`config.mk`:
```
export PLATFORM = asap7
export DESIGN_NAME = gated_dlatch_bank
export DESIGN_NICKNAME = d
export VERILOG_FILES = /design/src/rtl/gated_dlatch_bank.sv
export SDC_FILE = /design/constraint.sdc
export NUM_CORES = 1
export LEC_CHECK = 0
export BUFFER_PORTS_ARGS = -buffer_cell BUFx2_ASAP7_75t_R
export CORE_AREA = 2.5 2.5 6.6 6.8
export CORNER = BC
export DETAILED_ROUTE_END_ITERATION = 8
export DIE_AREA = 0 0 9.1 9.3
export PLACE_DENSITY_LB_ADDON = 0.15
export SLEW_MARGIN = 20
export SYNTH_ARGS = -nofsm -noshare
export SYNTH_HDL_FRONTEND = slang
export SYNTH_HIERARCHICAL = 1
export SYNTH_MINIMUM_KEEP_SIZE = 0
export SYNTH_SLANG_ARGS = --single-unit
```
`constraint.sdc`:
```
# times in ps, capacitances in fF
create_clock -name clk -period 170 [get_ports clk]
set_input_delay 17 -clock clk [delete_from_list [all_inputs] [get_ports clk]]
set_output_delay 17 -clock clk [all_outputs]
set_load 3 [all_outputs]
```
`src/rtl/gated_dlatch_bank.sv`:
```
// gated_dlatch_bank: gated D-latch bank (NAND/NOR, positive/negative level) with clocked complement observer.
// Define DNLATCH_NOR_EN to build the negative-level NOR variant and include it in the err check.
module nand_dlatch (
  input  logic d,
  input  logic g,
  input  logic rst,
  output logic q,
  output logic qn
);
  logic s_n, r_n;
  assign s_n = ~(d & g);
  assign r_n = ~(~d & g);
  always_latch
    if (rst) q <= 1'b0;
    else if (!s_n) q <= 1'b1;
    else if (!r_n) q <= 1'b0;
  // rst_n on the Q_n side keeps the complement high through reset
  assign qn = ~(r_n & q & ~rst);
endmodule

module nor_dlatch (
  input  logic d,
  input  logic g,
  input  logic rst,
  output logic q,
  output logic qn
);
  logic s, r;
  assign s = ~(~d | ~g | rst);
  assign r = ~(d | ~g);
  always_latch
    if (rst | r) q <= 1'b0;
    else if (s) q <= 1'b1;
  assign qn = ~(s | q);
endmodule

module gated_dlatch_bank #(
  parameter int WIDTH = 1
) (
  input  logic             clk,
  input  logic             rst,
  input  logic [WIDTH-1:0] D,
  input  logic             en,
  output logic [WIDTH-1:0] Q_pnand,
  output logic [WIDTH-1:0] Q_pnand_n,
  output logic [WIDTH-1:0] Q_pnor,
  output logic [WIDTH-1:0] Q_pnor_n,
  output logic [WIDTH-1:0] Q_nnand,
  output logic [WIDTH-1:0] Q_nnand_n,
  output logic [WIDTH-1:0] Q_nnor,
  output logic [WIDTH-1:0] Q_nnor_n,
  output logic [WIDTH-1:0] snap,
  output logic             err
);
  logic en_n;
  logic [WIDTH-1:0] bad;
  assign en_n = ~en;
  for (genvar i = 0; i < WIDTH; i++) begin : g_bit
    nand_dlatch u_pnand (.d(D[i]), .g(en),   .rst(rst), .q(Q_pnand[i]), .qn(Q_pnand_n[i]));
    nor_dlatch  u_pnor  (.d(D[i]), .g(en),   .rst(rst), .q(Q_pnor[i]),  .qn(Q_pnor_n[i]));
    nand_dlatch u_nnand (.d(D[i]), .g(en_n), .rst(rst), .q(Q_nnand[i]), .qn(Q_nnand_n[i]));
`ifdef DNLATCH_NOR_EN
    nor_dlatch  u_nnor  (.d(D[i]), .g(en_n), .rst(rst), .q(Q_nnor[i]),  .qn(Q_nnor_n[i]));
`else
    assign Q_nnor[i]   = 1'b0;
    assign Q_nnor_n[i] = 1'b1;
`endif
  end
`ifdef DNLATCH_NOR_EN
  assign bad = ~(Q_pnand ^ Q_pnand_n) | ~(Q_pnor ^ Q_pnor_n) | ~(Q_nnand ^ Q_nnand_n) | ~(Q_nnor ^ Q_nnor_n);
`else
  assign bad = ~(Q_pnand ^ Q_pnand_n) | ~(Q_pnor ^ Q_pnor_n) | ~(Q_nnand ^ Q_nnand_n);
`endif
  always_ff @(posedge clk or posedge rst)
    if (rst) begin
      snap <= '0;
      err  <= 1'b0;
    end else begin
      snap <= Q_pnand;
      err  <= err | (|bad);
    end
endmodule

```
==> results.toml, run 1 <==
[run_status]
status = "complete, no violations"

[timing]
relSlewSlack_pct = 89.70
untimed_endpoints = 7
finalMaxSlewViolations = 0
fin_skew_ps = 0
finalWorstSetupSlack_ps = 60.77
setup_tns_ps = 0
fmax_mhz = 9155
rsz0062_at_grt = "false"
worst-slew-pin-transition_ps = 32.97
unclocked_regs = 3
min_period_over_period_pct = 64.25
timing.hold.ws_ps = 6.586
setup_viol = 0
min_period_ps = 109.2
final-hold-violation-count = 0

[floorplan]
rows = 15
fp.dieW_um = 9.100
io_pins = 14
fp.dieH_um = 9.300
initial_core_util_pct = 25.33
dieArea_um2 = 84.63
core_area_um2 = 16.40

[place]
dp_hpwl_um = 75.60
pre_cts_ws_ps = 50.67
port_buffers = 11
dp.cells = 76
gp_congestion = 0.4492
placed_cell_area_um2 = 5.774

[route]
num_vias = 259
drc = 0
drtPass1Iterations = 2
wl_per_cell_um = 1.000
drt_iter0_markers = 9
wl_um = 79
antenna_left = 0
vias_per_cell = 3.278

[synth]
yosysTopAreaCellShare_pct = 18.25
syn-instance-count = 35
yosys.area.top_type = "DFFASRHQNx1"
ys_warn_count = 35
ys_ff_latch = 5
synthDistinctLibCells = 15
syn_area_um2 = 4.155
syn_area_per_cell_um2 = 0.1187
synth_area_leaders = "DFFASRHQNx1 (18%), DHLx1 (16%), XNOR2x1 (13%)"

[worst_hold_path]
holdCritPathClass = "primary input to async pin"

[clock_tree]
htreeDepth = 1
post-cts-setup-buffer-count = 0
numCtsBuffers = 3
clk_latency_ps = 23
cts-hold-fix-buffers = 0
cts_tree = "done"
cts.repair.resized = 0
path_clk_slew_ps = 5
clock_path_buffers = 2
root_buffer = "BUFx2"

[power_and_ir_drop]
seq_power_share_pct = 24.0
p_leak_nw = 3.219
switchingPower_uw = 21.77
p_per_area_nw_per_um2 = 11690
swShare_pct = 31.07
internal_power_uw = 48.28
combPwrFrac_pct = 30.8
pwr-share-clk_pct = 45.1
ir_worst_vdd_v = 0.002932

[global_routing]
grt_pass1_vias = 288
grt.total_usage_pct = 1.173
grt_pass1_wl_um = 121
grt_max_degree = 11
overflow = 0

[layout]
final_area_um2 = 5.992
nFillCells = 96
fin_nets = 55
area_delta_synth_final_pct = 44.22
diodes = 0
layout-drive-gt1-share_pct = 48.98
final-instance-count-excl-fill = 79

[setup_path]
arrival_ps = 92
cp_max_fo = 7
critPathCaptureType = "output port"
crit_type = "primary input to output port"
startpoint_type = "primary input"
crit_required_ps = 153

[job]
max-cap-violations = 0
-- logic make-up after synthesis --
logic type	after synthesis	share of synthesized area (%)
buffers and inverters	14	16.84
and+or+nand+nor	7	17.89
other	2	2.105
xor gates and xnor gates	3	12.63
DFF	2	18.25
AOI/OAI and AO/OA	4	16.49
latches	3	15.79
-- final timing paths --
check / from / end / slack, ps / cells after the start
max in group asynchronous: rst / err / 150 / 2
min in group clk: en / err / 51 / 4
min reg2reg: err / err / 55 / 2
max: en / Q_nnand_n / 61 / 4
min: rst / snap / 7 / 2
max reg2reg: err / err / 97 / 2
-- synthesized netlist by cell type --
library cell	number
AND3x2	2
AO211x2	2
AOI21x1	1
BUFx2	2
DFFASRHQNx1	2
DHLx1	3
INVx1	10
INVx2	2
NAND2x1	1
OA21x2	1
OR2x4	3
OR4x1	1
TIEHIx1	1
TIELOx1	1
XNOR2x1	3
-- cells in the final DEF, fill, tap and decap left out --
cell type and instances:
AND3x2 2, AO211x2 2, AOI21x1 1, BUFx2 14
DFFASRHQNx1 2, DHLx1 3, INVx1 10, INVx2 2
NAND2x1 1, OA21x2 1, OR2x4 3, OR4x1 1
TIEHIx1 3, TIELOx1 1, XNOR2x1 3
-- metrics by stage --
stage	total power [mW]	util, %
6_report	0.07005	36.53
5_1_grt	0.07186	36.53
4_1_cts	0.07069	36.53
3_5_place_dp	0.03891	35.20
3_3_place_gp	0.03895	35.20
2_1_floorplan	0.03187	-
-- registers in the layout, indices dropped and copies added (netlist names) --
register / flops
g_bit.u_pnand/q: 1
g_bit.u_nnand/q: 1
g_bit.u_pnor/q: 1
err: 1
snap: 1
-- power by group through the flow --
stage / clock (mW) / sequential [mW] / combinational, mW
final: 0.0316 / 0.0168 / 0.0216
after global routing: 0.0320 / 0.0169 / 0.0230
after CTS: 0.0319 / 0.0169 / 0.0219
after detailed placement: 0 / 0.0170 / 0.0219
after global placement: 0 / 0.0170 / 0.0219
after floorplan: 0 / 0.0178 / 0.0141
-- cell type report --
| class | count | area (um2) | share of cell area, % |
|---|---|---|---|
| tap | 30 | 0.8748 | 14.60 |
| multi-input combinational | 14 | 1.954 | 32.60 |
| tie | 4 | 0.1750 | 2.920 |
| inverter | 12 | 0.5540 | 9.246 |
| clock buffer | 3 | 0.2187 | 3.650 |
| timing repair buffer | 11 | 0.8019 | 13.38 |
| sequential | 5 | 1.414 | 23.60 |
-- worst max-delay path, stage by stage --
cell	delay, ps
BUFx2	18
INVx1	14
AO211x2	25
BUFx2	18
-- routing by layer --
metal	part of all wire [%]	vias up	wire length, um	track usage [%]
M2	29	117	23	1.959
M5	7.6	0	6	0.9082
M3	46	14	36	2.181
M7	0	-	0	0
M1	-	117	-	-
M4	16	11	13	0.7444
M6	0	0	0	0
No activity file was read; power rests on OpenSTA's default activity.
==> run 2: changes to the inputs <==
==> constraint.sdc (replaced) <==
# times in ps, capacitances in fF
create_clock -name clk -period 90 [get_ports clk]
set_input_delay 9 -clock clk [delete_from_list [all_inputs] [get_ports clk]]
set_output_delay 9 -clock clk [all_outputs]
set_load 3 [all_outputs]
==> results.toml, run 2 (synthesized netlist as in run 1, its figures left out) <==
[layout]
nFillCells = 99
layout-drive-gt1-share_pct = 55.56
fin_util_pct = 39.47
register_area_um2 = 1.414
fin_nets = 60
final_cell_mix = "BUFx2 (12), INVx1 (9), BUFx3 (7)"
final-instance-count-excl-fill = 84
multi_input_area_um2 = 1.954
area_delta_synth_final_pct = 55.80
diodes = 0
layout_commonest_cell = "BUFx2"

[power_and_ir_drop]
internal_power_uw = 95.63
seq_power_share_pct = 23.0
p_per_area_nw_per_um2 = 21430
swShare_pct = 31.06
p_leak_nw = 3.733
power.total_uw = 138.7
combPwrFrac_pct = 33.5
ir_worst_vdd_v = 0.006075
switchingPower_uw = 43.09
pwr-share-clk_pct = 43.5

[floorplan]
initial_core_util_pct = 25.33
fp.dieH_um = 9.300
io_pins = 14
core_area_um2 = 16.40
dieArea_um2 = 84.63
fp.dieW_um = 9.100
rows = 15

[global_routing]
grt_max_degree = 9
grt_pass1_vias = 340
grt.total_usage_pct = 1.381
grt_pass1_wl_um = 144
overflow = 0

[route]
drt_iter0_markers = 1
drtPass1Iterations = 2
antenna_left = 0
num_vias = 280
wl_per_cell_um = 1.000
vias_per_cell = 3.333
drc = 0
wl_um = 84

[clock_tree]
path_clk_slew_ps = 5
htreeDepth = 1
root_buffer = "BUFx2"
numCtsBuffers = 3
clock_path_buffers = 2
cts_tree = "done"
clk_latency_ps = 24

[setup_path]
startpoint_type = "flip-flop"
cp_max_fo = 2
critPathCaptureType = "output port"
crit_type = "flip-flop to output port"
arrival_ps = 87
crit_required_ps = 81

[timing]
finalWorstSetupSlack_ps = -5.643
setup_viol = 2
untimed_endpoints = 7
relSlewSlack_pct = 91.34
rsz0062_at_grt = "true"
fin_skew_ps = 0
final-hold-violation-count = 0
setup_tns_ps = -7.306
finalMaxSlewViolations = 0
min_period_ps = 95.64
fmax_mhz = 10460
unclocked_regs = 3
worst-slew-pin-transition_ps = 27.71
min_period_over_period_pct = 106.3

[place]
port_buffers = 11
pre_cts_ws_ps = -14.54
gp_congestion = 0.4495
dp.cells = 80
dp_hpwl_um = 80.60

[worst_hold_path]
holdCritPathClass = "primary input to async pin"

[run_status]
status = "finished, violations left"
violations = "setup timing"

[job]
max-cap-violations = 0
==> run 2: changes by cell type in the layout (fill, tap and decap cells not counted) <==
cell   before  now
BUFx3       0    7
BUFx2      14   12
INVx1      10    9
INVx2       2    3
==> run 2: worst paths after layout <==
check	startpoint	cells past startpoint	slack [ps]	endpoint
min in group clk	en	4	41	err
worst max register to register	err	3	5	err
worst max-delay path	err	2	-6	err
worst min register to register	err	3	67	err
worst min-delay path	rst	3	9	err
max in group asynchronous	rst	3	66	snap
==> run 2: power groups by stage <==
stage	clock [mW]	combinational [mW]	sequential [mW]
5_1_grt	0.0653	0.0493	0.0320
3_3_place_gp	0	0.0466	0.0322
6_report	0.0604	0.0465	0.0318
2_1_floorplan	0	0.0266	0.0336
3_5_place_dp	0	0.0467	0.0322
4_1_cts	0.0607	0.0470	0.0319
==> run 2: through the flow <==
step	cell area, um2	hold slack (ps)
after floorplan	4.243	-4.111
after global placement	6.124	35.08
after detailed placement	6.124	36.20
after CTS	6.459	9.648
after global routing	6.474	10.41
final	6.474	8.554
==> run 2: what timing repair did <==
item	4_1_cts	5_1_grt
resized for setup	2	1
setup buffers	1	0
pin swaps	0	0
setup endpoints to repair	2	3
hold buffers	0	0
==> run 2: layout make-up <==
class                   count  share of cell area [%]
clock buffers               3                   3.378
inverters                  12                   8.784
multi-input cells          14                   30.18
flip-flops and latches      5                   21.85
well taps                  30                   13.51
tie cells                   4                   2.703
repair buffers             16                   19.59
==> run 2: worst max-delay path, stage by stage (launching register included) <==
cell         delay [ps]
DFFASRHQNx1          37
INVx1                10
BUFx3                16
==> run 2: routing by layer <==
metal  track usage [%]  wire length [um]  vias to the layer above
M7                   0                 0                        -
M6                   0                 0                        0
M5               1.195                 8                        0
M4              0.7444                11                       11
M3               2.574                37                       18
M2               2.300                28                      122
M1                   -                 -                      129
==> run 3: changes to the inputs <==
--- a/config.mk
+++ b/config.mk
@@ -10,7 +10,7 @@
 export CORNER = BC
 export DETAILED_ROUTE_END_ITERATION = 8
 export DIE_AREA = 0 0 9.1 9.3
-export PLACE_DENSITY_LB_ADDON = 0.15
+export PLACE_DENSITY = 0.5
 export SLEW_MARGIN = 20
 export SYNTH_ARGS = -nofsm -noshare
 export SYNTH_HDL_FRONTEND = slang
==> results.toml, run 3 (synthesized netlist as in run 1, its figures left out) <==
[setup_path]
crit_required_ps = 81
arrival_ps = 87
startpoint_type = "flip-flop"
critPathCaptureType = "output port"
cp_max_fo = 2
rr_startpoint = "err"
crit_type = "flip-flop to output port"
crit_start = "err"

[timing]
unclocked_regs = 3
finalMaxSlewViolations = 0
untimed_endpoints = 7
rsz0062_at_grt = "true"
fmax_mhz = 10470
fin_skew_ps = 0
min_period_over_period_pct = 106.1
setup_tns_ps = -7.803
setup_viol = 2
worst-slew-pin-transition_ps = 28.89
final-hold-violation-count = 0
relSlewSlack_pct = 90.97
finalWorstSetupSlack_ps = -5.508
timing.hold.ws_ps = 5.315
min_period_ps = 95.51

[layout]
fin_nets = 61
area_delta_synth_final_pct = 57.56
layout_commonest_cell = "BUFx2"
layout-drive-gt1-share_pct = 54.55
final_area_um2 = 6.546
diodes = 0
final_cell_mix = "BUFx2 (12), INVx1 (10), BUFx3 (8)"

[floorplan]
rows = 15
fp.dieH_um = 9.300
core_area_um2 = 16.40
initial_core_util_pct = 25.33
dieArea_um2 = 84.63
fp.dieW_um = 9.100
io_pins = 14

[power_and_ir_drop]
p_leak_nw = 3.782
ir_worst_vdd_v = 0.003008
p_per_area_nw_per_um2 = 21480

[clock_tree]
clk_latency_ps = 24
path_clk_slew_ps = 5
clock_path_buffers = 2
cts-hold-fix-buffers = 0
cts_tree = "done"
numCtsBuffers = 3
root_buffer = "BUFx2"
htreeDepth = 1

[place]
port_buffers = 11
dp_hpwl_um = 84
placed_cell_area_um2 = 6.211
gp_congestion = 0.4680

[route]
drtPass1Iterations = 1
drc = 0
wl_um = 88
num_vias = 304
wl_per_cell_um = 1.035
drt_iter0_markers = 0
vias_per_cell = 3.576
antenna_left = 0

[global_routing]
grt_pass1_vias = 317
grt.total_usage_pct = 1.381
grt_max_degree = 6
grt_pass1_wl_um = 136
overflow = 0

[job]
max-cap-violations = 0

[run_status]
violations = "setup timing"
status = "finished, violations left"

[worst_hold_path]
holdCritPathClass = "primary input to async pin"
-- run 3: layer usage --
metal	GRT usage (%)	wire length (um)
M7	0	0
M6	0	0
M5	0.7170	3
M4	1.787	14
M3	2.789	44
M2	1.578	25
-- run 3: final cells by class --
type	count	area, um2
fill	95	9.856
tap	30	0.8748
clock buffer	3	0.2187
timing repair buffer	17	1.356
tie	4	0.1750
multi-input combinational	14	1.954
sequential	5	1.414
inverter	12	0.5540
-- run 3: final timing paths --
path	to	slack [ps]	cells past startpoint
worst max-delay path	err	-6	2
worst min-delay path	snap	5	3
worst max register to register	err	5	3
worst min register to register	err	67	3
max in group asynchronous	err	70	3
min in group clk	err	36	4
-- run 3: critical path, stage by stage (launching register included) --
cell	delay [ps]
DFFASRHQNx1	36
INVx1	10
BUFx3	16
-- run 3: per-stage QoR --
stage	instances	util, %	setup slack [ps]	power [mW]
final	85	39.91	-5.508	0.1406
after CTS	85	39.91	-6.193	0.1423
after global placement	81	37.87	-12.52	0.07997
after global routing	85	39.91	-8.698	0.1447
after floorplan	37	-	0.9058	0.06020
after detailed placement	81	37.87	-12.58	0.08007
-- run 3: timing repair --
action | 4_1_cts | 5_1_grt
setup buffers | 1 | 0
gates resized for setup | 2 | 0
endpoints found under the setup margin | 2 | 2
-- run 3: power by group --
group,switching [mW],internal [mW]
Clock,0.0178,0.0434
Sequential,0.00245,0.0294
Combinational,0.0237,0.0238
Total,0.0440,0.0966
